===== src/rtl/div_restoring_16b_if.sv =====
// div_restoring_16b_if: start/busy/done handshake and operand/result bus for the divider.
interface div_restoring_16b_if #(parameter int WIDTH = 16);
   logic             start;
   logic [WIDTH-1:0] inA;
   logic [WIDTH-1:0] inB;
   logic [WIDTH-1:0] quot;
   logic [WIDTH-1:0] rem;
   logic             busy;
   logic             done;
   logic             div_by_zero;
   modport master (output start, inA, inB, input quot, rem, busy, done, div_by_zero);
   modport slave (input start, inA, inB, output quot, rem, busy, done, div_by_zero);
endinterface


===== src/rtl/div_restoring_16b.sv =====
// div_restoring_16b: sequential unsigned restoring divider, one quotient bit per clock.
module div_restoring_16b #(parameter int WIDTH = 16) (
   input logic clk,
   input logic rst,
   div_restoring_16b_if.slave bus
);
   localparam int CW = $clog2(WIDTH);
   typedef enum logic [1:0] {IDLE, RUN, DONE} state_t;
   state_t state, state_nx;
   logic [WIDTH-1:0] dvd, dvs, prem, quot_r, rem_r;
   logic [CW-1:0] cnt;
   logic [WIDTH:0] s, t;
   logic nb, accept, last, dbz_r;
   // dvd shifts out dividend bits at the top and collects quotient bits at the bottom
   assign s = {prem, dvd[WIDTH-1]};
   assign t = s - {1'b0, dvs};
   assign nb = ~t[WIDTH];
   assign accept = bus.start && state != RUN;
   assign last = cnt == CW'(WIDTH - 1);
   always_comb begin
      state_nx = state;
      if (state == RUN)
         state_nx = last ? DONE : RUN;
      else
         state_nx = accept ? (bus.inB == '0 ? DONE : RUN) : IDLE;
   end
   always_ff @(posedge clk or posedge rst) begin
      if (rst) begin
         state <= IDLE;
         dvd <= '0;
         dvs <= '0;
         prem <= '0;
         cnt <= '0;
         quot_r <= '0;
         rem_r <= '0;
         dbz_r <= 1'b0;
      end else begin
         state <= state_nx;
         if (accept && bus.inB == '0) begin
            quot_r <= '1;
            rem_r <= bus.inA;
            dbz_r <= 1'b1;
         end else if (accept) begin
            dvd <= bus.inA;
            dvs <= bus.inB;
            prem <= '0;
            cnt <= '0;
            dbz_r <= 1'b0;
         end else if (state == RUN) begin
            prem <= nb ? t[WIDTH-1:0] : s[WIDTH-1:0];
            dvd <= {dvd[WIDTH-2:0], nb};
            cnt <= cnt + CW'(1);
            if (last) begin
               quot_r <= {dvd[WIDTH-2:0], nb};
               rem_r <= nb ? t[WIDTH-1:0] : s[WIDTH-1:0];
            end
         end
      end
   end
   assign bus.quot = quot_r;
   assign bus.rem = rem_r;
   assign bus.div_by_zero = dbz_r;
   assign bus.busy = state == RUN;
   assign bus.done = state == DONE;
endmodule

===== src/flat_wrapper.sv =====
// flat-port wrapper written by rule: the top's interface ports become plain ports
module div_restoring_16b_flat 
#(parameter int WIDTH = 16)
  (clk, rst, bus_start, bus_inA, bus_inB, bus_quot, bus_rem, bus_busy, bus_done, bus_div_by_zero);
  div_restoring_16b_if #(.WIDTH(WIDTH)) bus_i ();
  input logic clk;
  input logic rst;
  input wire logic [$bits(bus_i.start)-1:0] bus_start;
  input wire logic [$bits(bus_i.inA)-1:0] bus_inA;
  input wire logic [$bits(bus_i.inB)-1:0] bus_inB;
  output wire logic [$bits(bus_i.quot)-1:0] bus_quot;
  output wire logic [$bits(bus_i.rem)-1:0] bus_rem;
  output wire logic [$bits(bus_i.busy)-1:0] bus_busy;
  output wire logic [$bits(bus_i.done)-1:0] bus_done;
  output wire logic [$bits(bus_i.div_by_zero)-1:0] bus_div_by_zero;
  assign bus_i.start = bus_start;
  assign bus_i.inA = bus_inA;
  assign bus_i.inB = bus_inB;
  assign bus_quot = bus_i.quot;
  assign bus_rem = bus_i.rem;
  assign bus_busy = bus_i.busy;
  assign bus_done = bus_i.done;
  assign bus_div_by_zero = bus_i.div_by_zero;
  div_restoring_16b #(.WIDTH(WIDTH)) u_core (.clk(clk), .rst(rst), .bus(bus_i));
endmodule

===== config.mk =====
export PLATFORM = asap7
export DESIGN_NAME = div_restoring_16b_flat
export DESIGN_NICKNAME = d
export VERILOG_FILES = /design/src/rtl/div_restoring_16b_if.sv /design/src/rtl/div_restoring_16b.sv /design/src/flat_wrapper.sv
export SDC_FILE = /design/constraint.sdc
export NUM_CORES = 1
export LEC_CHECK = 0
export ABC_AREA = 1
export BUFFER_PORTS_ARGS = -buffer_cell BUFx2_ASAP7_75t_R
export CAP_MARGIN = 20
export CORE_ASPECT_RATIO = 1.5
export CORE_MARGIN = 2.5
export CORE_UTILIZATION = 37
export CORNER = BC
export CTS_BUF_LIST = BUFx8_ASAP7_75t_R
export DETAILED_ROUTE_END_ITERATION = 8
export HOLD_SLACK_MARGIN = 5.0
export PLACE_DENSITY_LB_ADDON = 0.2
export SETUP_SLACK_MARGIN = 2.0
export SLEW_MARGIN = 20
export SYNTH_ARGS = -nofsm -noshare
export SYNTH_HDL_FRONTEND = slang
export SYNTH_SLANG_ARGS = --single-unit

===== constraint.sdc =====
# times in ps, capacitances in fF
create_clock -name clk -period 270 [get_ports clk]
set_input_delay 81 -clock clk [delete_from_list [all_inputs] [get_ports clk]]
set_output_delay 81 -clock clk [all_outputs]
set_load 1 [all_outputs]

**Yosys cells after proc, flatten, opt, wreduce, memory -nomap -nowiden**

Index checks and enable logic that the tools add are counted.

- Register bits after elaboration: 87
- Input bits: 35
- Output and inout port bits: 35
- Logic and storage cells: 48

- Add/sub/neg operators: 2
- Eq/ne operators: 5
- Muxes and demuxes: 21
- Bitwise logic cells: 2
- Reductions and logical operators: 10

Operator list:

| cell | count |
|---|---|
| 16-bit two-way mux | 13 |
| 17-bit by 16-bit subtractor with 17-bit output | 1 |
| 16-bit zero test | 1 |
| 2-bit two-way mux | 4 |
| 4-bit two-way mux | 2 |
| 2-bit nonzero test | 4 |
| 4-bit by 1-bit adder with 4-bit output (second input constant) | 1 |
| 4-bit == test (second input constant) | 1 |
| 2-bit AND reduction | 2 |
| 3-bit AND reduction | 1 |
| 2-bit by 1-bit == test with 1-bit output (second input constant) | 1 |
| 2-bit == test (second input constant) | 1 |
| 1-bit logical AND | 2 |
| 1-bit two-way mux | 2 |
| 2-bit by 1-bit inequality test with 1-bit output (second input constant) | 1 |
| 2-bit inequality test (second input constant) | 1 |
| 1-bit inverter | 2 |

**Longest topological paths before layout**

Gate-level depths: netlist of run 1.

- Depth after elaboration: 6
- Depth in mapped cells: 14
- Depth with buffers taken out: 13

**Worst setup path before layout of run 1**

No wires, ideal clock.

- Path kind: reg2reg
- Start point: register u_core.dvd[15]
- End point: register u_core.prem[1]
- Library setup time: 15.4 ps
- Arrival: 262.9 ps
- Required time: 254.6 ps
- Setup slack: -8.4 ps
- Stages on the path, launching flop included: 13
- Buffers on the path: 1
- Period minus slack after synthesis: 278.4 ps
- Cell sequence: DFFASRHQNx1 NAND2x1 INVx1 FAx1 INVx1 NOR2x1 OAI21x1 OAI21x1 AOI211x1 BUFx6f OAI21x1 OAI21x1 OAI21x1

- Cells in the longest elaborated chain, start to end: 4

Ends and longest elaborated chain:

| what | RTL line | source |
|---|---|---|
| start: declaration | div_restoring_16b.sv:10 | `logic [WIDTH-1:0] dvd, dvs, prem, quot_r, rem_r;` |
| start signal: assignment | div_restoring_16b.sv:44 | `dvd <= bus.inA;` |
| start signal: assignment | div_restoring_16b.sv:51 | `dvd <= {dvd[WIDTH-2:0], nb};` |
| 17-bit by 16-bit subtractor with 17-bit output | div_restoring_16b.sv:16 | `assign t = s - {1'b0, dvs};` |
| 16-bit two-way mux | div_restoring_16b.sv:50 | `prem <= nb ? t[WIDTH-1:0] : s[WIDTH-1:0];` |
| 16-bit two-way mux | div_restoring_16b.sv:49 | `end else if (state == RUN) begin` |
| 16-bit two-way mux | div_restoring_16b.sv:43 | `end else if (accept) begin` |
| end signal: assignment | div_restoring_16b.sv:50 |  |
| end: declaration | div_restoring_16b.sv:10 |  |

Every way passes these cells. The select of a mux whose other input is x is not followed.
A chain may end at the register's enable or synchronous reset.

**Worst setup path after layout of run 1**

- Start point: register u_core.dvs[0]
- End point: register u_core.rem_r[0], in the netlist u_core.bus.rem[0]

- Cells in the longest elaborated chain, start to end: 6

Ends and longest elaborated chain:

| what | RTL line | source |
|---|---|---|
| start: declaration | div_restoring_16b.sv:10 |  |
| start signal: assignment | div_restoring_16b.sv:45 | `dvs <= bus.inB;` |
| 17-bit by 16-bit subtractor with 17-bit output | div_restoring_16b.sv:16 |  |
| 16-bit two-way mux | div_restoring_16b.sv:55 | `rem_r <= nb ? t[WIDTH-1:0] : s[WIDTH-1:0];` |
| 16-bit two-way mux | div_restoring_16b.sv:53 | `if (last) begin` |
| 16-bit two-way mux | div_restoring_16b.sv:49 |  |
| 16-bit two-way mux | div_restoring_16b.sv:43 |  |
| 16-bit two-way mux | div_restoring_16b.sv:39 | `if (accept && bus.inB == '0) begin` |
| end signal: assignment | div_restoring_16b.sv:41 | `rem_r <= bus.inA;` |
| end signal: assignment | div_restoring_16b.sv:55 |  |
| end: declaration | div_restoring_16b.sv:10 |  |

Every way passes these cells. The select of a mux whose other input is x is not followed.

==> results of run 1 <==
## through the flow
stage	TNS [ps]	setup WS [ps]	area, sq um	hold slack (ps)	util (%)
3_5_place_dp	-16.8	-2.36	93.4	38.7	44.8
2_1_floorplan	-157	-8.36	83.0	37.4	-
4_1_cts	0	4.77	95.8	38.9	46.0
3_3_place_gp	0	0.00921	93.4	38.4	44.8
5_1_grt	-15.8	-2.35	96.1	39.3	46.1
6_report	0	9.08	96.1	38.6	46.1
## flip-flops by register name (all words and copies together), names as in the netlist
name and cells:
u_core.dvd 16, u_core.prem 16, u_core.bus.rem 16, u_core.cnt 4, u_core.bus.div_by_zero 1, u_core.state 2
u_core.dvs 16, u_core.bus.quot 16
## logic make-up (layout without fill, tap and decap cells)
kind of cell    count (synthesis)  count (layout)  synth area share (%)
compound gates                192             192                  27.8
simple gates                  152             152                  17.2
xor+xnor                       29              29                  5.89
flops                          87              87                  41.6
other cells                     1              87                0.0552
fa+ha+maj                       1               1                 0.258
buf+inv                        99             202                  7.19
## metal layers
layer	global-route usage (%)	vias up	part of all wire, %	wire, um
M1	-	2105	-	-
M4	1.75	33	7.6	129
M3	11.6	192	53	896
M6	0	0	0	0
M5	2.01	0	4.1	69
M2	10.5	3025	35	600
M7	0	-	0	0
## path summary, 6_finish.rpt
| check | cells past startpoint | end | slack (ps) | startpoint |
|---|---|---|---|---|
| max | 14 | u_core.bus.rem[0] | 9 | u_core.dvs[0] |
| min | 1 | u_core.bus.quot[10] | 39 | u_core.bus.quot[10] |
| max reg2reg | 14 | u_core.bus.rem[0] | 9 | u_core.dvs[0] |
| min reg2reg | 1 | u_core.bus.quot[10] | 39 | u_core.bus.quot[10] |
| max in group asynchronous | 3 | u_core.prem[11] | 174 | rst |
| min in group asynchronous | 3 | u_core.bus.quot[6] | 68 | rst |
## worst max-delay path, stage by stage (launching register included)
cell and delay, ps:
DFFASRHQNx1_ASAP7_75t_R 44, INVx1_ASAP7_75t_R 13, NAND2x1_ASAP7_75t_R 10, INVx1_ASAP7_75t_R 11, FAx1_ASAP7_75t_R 14, INVx1_ASAP7_75t_R 14
NOR2x1_ASAP7_75t_R 12, OAI21x1_ASAP7_75t_R 14, OAI21x1_ASAP7_75t_R 14, NAND2x1_ASAP7_75t_R 17, NAND2x1_ASAP7_75t_R 9, XOR2x2_ASAP7_75t_R 28
BUFx6f_ASAP7_75t_R 17, OAI21x1_ASAP7_75t_R 13, OAI21x1_ASAP7_75t_R 11
## cells in the mapped netlist (2+ instances only)
cell type / count / area share [%]
DFFASRHQNx1_ASAP7_75t_R: 87 / 42
OAI21x1_ASAP7_75t_R: 83 / 12
INVx1_ASAP7_75t_R: 73 / 4.0
NAND2x1_ASAP7_75t_R: 69 / 7.6
NOR2x1_ASAP7_75t_R: 65 / 7.2
AO21x1_ASAP7_75t_R: 39 / 4.3
AOI22x1_ASAP7_75t_R: 33 / 6.1
AOI21x1_ASAP7_75t_R: 21 / 3.1
XOR2x2_ASAP7_75t_R: 20 / 4.0
BUFx2_ASAP7_75t_R: 16 / 1.5
OA21x2_ASAP7_75t_R: 15 / 1.9
XNOR2x2_ASAP7_75t_R: 8 / 1.6
AND2x2_ASAP7_75t_R: 5 / 0.55
OR4x1_ASAP7_75t_R: 5 / 0.64
AND3x1_ASAP7_75t_R: 4 / 0.44
NOR2x2_ASAP7_75t_R: 4 / 0.74
BUFx3_ASAP7_75t_R: 3 / 0.33
BUFx6f_ASAP7_75t_R: 3 / 0.55
BUFx12f_ASAP7_75t_R: 2 / 0.66
INVx2_ASAP7_75t_R: 2 / 0.15
## final cells by class
class	count	area [sq um]
Clock buffer	12	2.10
Sequential cell	87	33.0
Tap cell	130	3.79
Tie cell	87	3.81
Timing Repair Buffer	112	9.37
Clock inverter	3	0.204
Fill cell	1110	112
Inverter	75	3.32
Multi-Input combinational cell	374	40.5
## what timing repair did
action                     CTS  global route
setup endpoints to repair    2            33
gates cloned                 0             0
pin swaps                    1             7
setup buffers                2             3
gates resized for setup      0             0
==> impl_metrics.yaml, run 1 <==
global_routing:
  groute.usage.overall_pct: 5.37
  wire_length_of_the_first_global_routing_pass_um: 2660
  globalRouteOverflowTotal: 0
  first_global_vias: 5177
  largest_net_degree_at_the_start_of_global_routing: 88
placed_design:
  routability_driven_placement_congestion_ratio: 0.546
  post_dp_hpwl_um: 1410
  io_buffer_count: 69
  dp.cells: 860
synth:
  gate_count_post_synth: 561
  synth-main-ff-cell: "DFFASRHQNx1_ASAP7_75t_R"
  synth_async_sr_flop_share_pct: 100
  cell_area_after_synthesis_sq_um: 79.3
  yosys_warnings: 1
  sequential_to_total_area_share_from_yosys_stat_pct: 41.6
  postSynthAreaPerCell_sq_um: 0.141
  yosys.cell_types.count: 24
  synth_seq_cells: 87
route:
  drt-wirelength-per-cell_um: 1.93
  firstDrtPassIters: 3
  post_drt_via_cell_ratio: 6.09
  vias: 5355
  ant_nets: 0
  drcViolationCount: 0
  wl_um: 1700
  drt_iter0_markers: 91
final_layout:
  layout_common_cells: "DFFASRHQNx1_ASAP7_75t_R, TIEHIx1_ASAP7_75t_R, OAI21x1_ASAP7_75t_R, INVx1_ASAP7_75t_R"
  diodes_inserted: 0
  share_of_post_route_cells_with_drive_strength_above_1_pct: 24.3
  areaGrowthSynthToFinish_pct: 21.3
  design.final.nets: 782
  post_layout_nonfiller_instances: 880
clock_network:
  clkLatencyLatePin_ps: 43
  cts.reportedPaths.clkPinSlew_ps: 14
  cts_root_buffer: "BUFx8_ASAP7_75t_R"
  cts.sinks: 87
  cts-root-to-sink-buffers: 2
  tritoncts.num_buffers: 9
  h-tree-depth: 3
  cts_tree: "built"
  hold_buffers: 0
sta:
  period_minus_slack_ps: 261
  finalClockSkew_ps: 3.60
  rsz0062_at_grt: "yes"
  finalHoldViolCount: 0
  worst_slew_margin_rel_pct: 66.0
  max_slew.worst_pin.slew_ps: 109
  setup-violations-final: 0
  maxClockFrequency_mhz: 3830
  period_share_pct: 96.6
  slew_viol_final: 0
job:
  cap_viol_max_count: 0
worst_setup_path:
  path_class: "flip-flop to flip-flop"
  cp.required_ps: 298
  cp-start-kind: "flip-flop"
  cp_data_arrival_time_ps: 289
  endpoint_type_of_the_worst_setup_path: "flip-flop"
  crit_fanout: 9
die:
  core.rowCount: 65
  die_width_um: 17.0
  floorplan.initialDensity_pct: 38.0
  dieHeight_um: 22.9
  floorplan.io_pins: 70
  core_sq_um: 208
  die_area_sq_um: 389
hold_path:
  hold_class: "flip-flop to flip-flop"
outcome:
  status: "finished clean"
Power of run 1 is left out: the tool's default activity adds up to more than one toggle a clock period on the data nets, which glitch-free logic cannot reach.
==> inputs of run 2 (changes only) <==
CAP_MARGIN = 15   (was 20)
CELL_PAD_IN_SITES_DETAIL_PLACEMENT = 1   (was default)
CELL_PAD_IN_SITES_GLOBAL_PLACEMENT = 2   (was default)
==> run 2 against run 1 <==
Global-route usage increased by 0.60 points. Worst hold slack gained 0.10 ps. Setup slack lost 0.31 ps. Maximum frequency fell by 0.12%.
==> impl_metrics.yaml, run 2 (synthesized netlist as in run 1, its figures left out) <==
worst_setup_path:
  crit_fanout: 9
  cp.required_ps: 299
  cp_data_arrival_time_ps: 290
  launching_element_of_the_worst_setup_path: "u_core.dvs[0]"
  cp-start-kind: "flip-flop"
  endpoint_type_of_the_worst_setup_path: "flip-flop"
  regToRegStartpoint: "u_core.dvs[0]"
  path_class: "flip-flop to flip-flop"
outcome:
  status: "finished clean"
sta:
  max_slew.worst_pin.slew_ps: 108
  slew_viol_final: 0
  period_minus_slack_ps: 261
  final_layout_worst_hold_slack_ps: 38.7
  rsz0062_at_grt: "yes"
  maxClockFrequency_mhz: 3830
  final.setup.tns_ps: 0
  setup_ws_ps: 8.77
  finalClockSkew_ps: 2.92
  worst_slew_margin_rel_pct: 66.1
  period_share_pct: 96.8
  setup-violations-final: 0
  finalHoldViolCount: 0
route:
  post_drt_via_cell_ratio: 6.12
  m4_length_um: 132
  firstDrtPassIters: 4
  drt-wirelength-per-cell_um: 2.12
  m3RoutedLength_um: 1010
  ant_nets: 0
  drt_iter0_markers: 102
  wl_um: 1860
  vias: 5370
  wirelength_m2_um: 666
  drcViolationCount: 0
placed_design:
  io_buffer_count: 69
  routability_driven_placement_congestion_ratio: 0.532
  post_dp_hpwl_um: 1530
  placement.cell_area_sq_um: 93.3
  placement.setup.worst_slack_ps: -0.228
final_layout:
  share_of_post_route_cells_with_drive_strength_above_1_pct: 23.8
  diodes_inserted: 0
  areaGrowthSynthToFinish_pct: 20.8
  design.final.nets: 782
  design_area_sq_um: 95.7
  layout_common_cells: "DFFASRHQNx1_ASAP7_75t_R, TIEHIx1_ASAP7_75t_R, OAI21x1_ASAP7_75t_R, INVx1_ASAP7_75t_R"
clock_network:
  clkLatencyLatePin_ps: 43
  cts_root_buffer: "BUFx8_ASAP7_75t_R"
  cts_resized: 0
  cts.reportedPaths.clkPinSlew_ps: 14
  cts.sinks: 87
  cts-root-to-sink-buffers: 2
  h-tree-depth: 3
  tritoncts.num_buffers: 9
  cts_tree: "built"
die:
  floorplan.io_pins: 70
  die_area_sq_um: 389
  dieHeight_um: 22.9
  core.rowCount: 65
  floorplan.initialDensity_pct: 38.0
  die_width_um: 17.0
  core_sq_um: 208
global_routing:
  globalRouteOverflowTotal: 0
  groute.usage.overall_pct: 5.97
  wire_length_of_the_first_global_routing_pass_um: 2940
  largest_net_degree_at_the_start_of_global_routing: 33
  first_global_vias: 5489
hold_path:
  worstHoldStart: "u_core.bus.quot[6]"
  hold_class: "flip-flop to flip-flop"
job:
  cap_viol_max_count: 0
run 2: changes by cell type in the layout (fill, tap and decap cells not counted):
cell,before,now
BUFx8_ASAP7_75t_R,12,10
INVx1_ASAP7_75t_R,72,74
INVx2_ASAP7_75t_R,5,3
run 2: layout make-up:
class	count	area, sq um
Sequential cell	87	33.0
Tie cell	87	3.81
Clock buffer	10	1.75
Clock inverter	3	0.175
Tap cell	130	3.79
Timing Repair Buffer	112	9.37
Multi-Input combinational cell	374	40.5
Inverter	75	3.32
Fill cell	1403	113
run 2: worst max-delay path: stages (launching register included):
cell and delay [ps]:
DFFASRHQNx1_ASAP7_75t_R 43, INVx1_ASAP7_75t_R 11, NAND2x1_ASAP7_75t_R 13, INVx1_ASAP7_75t_R 10
FAx1_ASAP7_75t_R 16, INVx1_ASAP7_75t_R 13, NOR2x1_ASAP7_75t_R 11, OAI21x1_ASAP7_75t_R 11
OAI21x1_ASAP7_75t_R 16, NAND2x1_ASAP7_75t_R 12, NAND2x1_ASAP7_75t_R 11, XOR2x2_ASAP7_75t_R 30
BUFx6f_ASAP7_75t_R 17, OAI21x1_ASAP7_75t_R 14, OAI21x1_ASAP7_75t_R 12
run 2: layer usage:
layer  track usage (%)  part of all wire [%]
M5                1.74                   2.9
M3                13.2                    54
M6                   0                     0
M7                   0                     0
M4                2.15                   7.1
M2                11.6                    36
run 2: worst paths after layout:
path                                           to  slack, ps  cells after the start
max                             u_core.bus.rem[1]          9                     14
min                            u_core.bus.quot[6]         39                      1
max reg2reg                     u_core.bus.rem[1]          9                     14
min reg2reg                    u_core.bus.quot[6]         39                      1
max in group asynchronous  u_core.bus.div_by_zero        149                      3
min in group asynchronous          u_core.dvd[13]         57                      2
run 2: repair_timing:
item                                    CTS  global route
setup buffers                             1             5
pin swaps                                 0             7
endpoints found under the setup margin    4            33
hold buffers                              0             0
run 2: through the flow:
| stage | utilization, % | cells |
|---|---|---|
| finish | 45.9 | 878 |
| global route | 45.9 | 878 |
| CTS | 45.7 | 873 |
| detailed placement | 44.7 | 859 |
| global placement | 44.7 | 859 |
| floorplan | - | 647 |
Power of run 2 is left out for the same reason.
==> inputs of run 3 (changes only) <==
CELL_PAD_IN_SITES_GLOBAL_PLACEMENT = 1   (was 2)
TNS_END_PERCENT = 5   (was default)
==> run 3 against run 2 <==
Clock skew rose by 0.37 ps. Highest routed layer unchanged. Worst hold slack got worse by 0.13 ps. Maximum frequency about the same. Final cell count up 0.46%. Setup slack about the same.
==> impl_metrics.yaml, run 3 (synthesized netlist as in run 1, its figures left out) <==
final_layout:
  final_core_util_pct: 46.2
  share_of_post_route_cells_with_drive_strength_above_1_pct: 24.2
  post_layout_nonfiller_instances: 882
  filler_cell_count: 1388
  design_area_sq_um: 96.3
  diodes_inserted: 0
  layout_common_cells: "DFFASRHQNx1_ASAP7_75t_R, TIEHIx1_ASAP7_75t_R, OAI21x1_ASAP7_75t_R, INVx1_ASAP7_75t_R"
  areaGrowthSynthToFinish_pct: 21.6
  design.final.nets: 783
  layout.area.seq_sq_um: 33.0
  multiInputGateArea_sq_um: 40.5
sta:
  final_layout_worst_hold_slack_ps: 38.6
  slew_viol_final: 0
  rsz0062_at_grt: "yes"
  finalClockSkew_ps: 3.29
  worst_slew_margin_rel_pct: 64.1
  setup-violations-final: 0
  finalHoldViolCount: 0
  period_share_pct: 96.7
  maxClockFrequency_mhz: 3830
  period_minus_slack_ps: 261
  max_slew.worst_pin.slew_ps: 115
worst_setup_path:
  cp-start-kind: "flip-flop"
  crit_fanout: 8
  flop_to_flop_setup_slack_ps: 9
  endpoint_type_of_the_worst_setup_path: "flip-flop"
  launching_element_of_the_worst_setup_path: "u_core.dvs[0]"
  regToRegStartpoint: "u_core.dvs[0]"
  rr_worst_depth: 14
  path_class: "flip-flop to flip-flop"
  cp.required_ps: 298
  rr_endpoint: "u_core.prem[9]"
  cp_data_arrival_time_ps: 289
hold_path:
  hold_class: "flip-flop to flip-flop"
  hold_depth: 1
  end_of_the_worst_hold_path: "u_core.bus.quot[11]"
  worstHoldStart: "u_core.bus.quot[11]"
global_routing:
  wire_length_of_the_first_global_routing_pass_um: 2890
  globalRouteOverflowTotal: 0
  first_global_vias: 5491
  largest_net_degree_at_the_start_of_global_routing: 31
  groute.usage.overall_pct: 5.91
placed_design:
  post_dp_hpwl_um: 1540
  dp.cells: 859
  io_buffer_count: 69
  placement.cell_area_sq_um: 93.5
  routability_driven_placement_congestion_ratio: 0.535
route:
  vias: 5355
  ant_nets: 0
  wl_um: 1860
  drt_iter0_markers: 159
  firstDrtPassIters: 3
  drt-wirelength-per-cell_um: 2.10
  post_drt_via_cell_ratio: 6.07
  drcViolationCount: 0
die:
  die_area_sq_um: 389
  core_sq_um: 208
  floorplan.io_pins: 70
  floorplan.initialDensity_pct: 38.0
  dieHeight_um: 22.9
  core.rowCount: 65
  die_width_um: 17.0
clock_network:
  hold_buffers: 0
  cts.reportedPaths.clkPinSlew_ps: 13
  cts_tree: "built"
  cts.sinks: 87
  tritoncts.num_buffers: 9
  cts_root_buffer: "BUFx8_ASAP7_75t_R"
  cts-root-to-sink-buffers: 2
  h-tree-depth: 3
  clkLatencyLatePin_ps: 43
outcome:
  status: "finished clean"
job:
  cap_viol_max_count: 0
[run 3: cell count changes in the layout (fill, tap and decap cells not counted)]
cell	change
BUFx6f_ASAP7_75t_R	+4
INVx2_ASAP7_75t_R	+2
BUFx3_ASAP7_75t_R	-3
BUFx8_ASAP7_75t_R	+1
[run 3: layer usage]
metal	GRT usage, %	share of wire (%)	wire length (um)
M5	1.94	3.3	61
M2	11.1	35	644
M4	2.15	7.1	132
M7	0	0	0
M3	13.3	55	1020
M6	0	0	0
[run 3: what timing repair did]
item	CTS	global route
setup buffers	2	4
endpoints found under the setup margin	7	33
gates cloned	0	1
pin swaps	1	14
resized for setup	0	1
[run 3: worst max-delay path, stage by stage (launching register included)]
cell                     delay (ps)
DFFASRHQNx1_ASAP7_75t_R          43
INVx1_ASAP7_75t_R                11
NAND2x1_ASAP7_75t_R              14
INVx1_ASAP7_75t_R                11
FAx1_ASAP7_75t_R                 16
INVx1_ASAP7_75t_R                13
NOR2x1_ASAP7_75t_R               11
OAI21x1_ASAP7_75t_R              11
OAI21x1_ASAP7_75t_R              18
NAND2x1_ASAP7_75t_R              13
NAND2x1_ASAP7_75t_R              10
XOR2x2_ASAP7_75t_R               30
BUFx6f_ASAP7_75t_R               18
OAI21x1_ASAP7_75t_R              12
OAI21x1_ASAP7_75t_R              11
[run 3: worst max-delay path by stage]
stage	endpoint	slack (ps)	cells after the start
2_1_floorplan	u_core.prem[1]	-8	12
3_3_place_gp	u_core.prem[1]	5	14
3_5_place_dp	u_core.prem[1]	3	14
4_1_cts	u_core.prem[1]	2	13
5_1_grt	u_core.prem[15]	0.01	14
6_report	u_core.prem[9]	9	14
[run 3: final cells by class]
type	instances	area share (%)
clock buffers	11	2.00
clock inverters	5	0.303
inverters	75	3.45
multi-input cells	374	42.1
flip-flops and latches	87	34.2
well taps	130	3.93
tie cells	87	3.95
repair buffers	113	10.1
[run 3: stage by stage]
| stage | setup TNS, ps | setup slack (ps) |
|---|---|---|
| after global routing | 0 | 0.00994 |
| after global placement | 0 | 4.52 |
| final | 0 | 8.80 |
| after detailed placement | 0 | 2.76 |
| after CTS | 0 | 1.92 |
| after floorplan | -179 | -8.36 |
Power of run 3 is left out for the same reason.
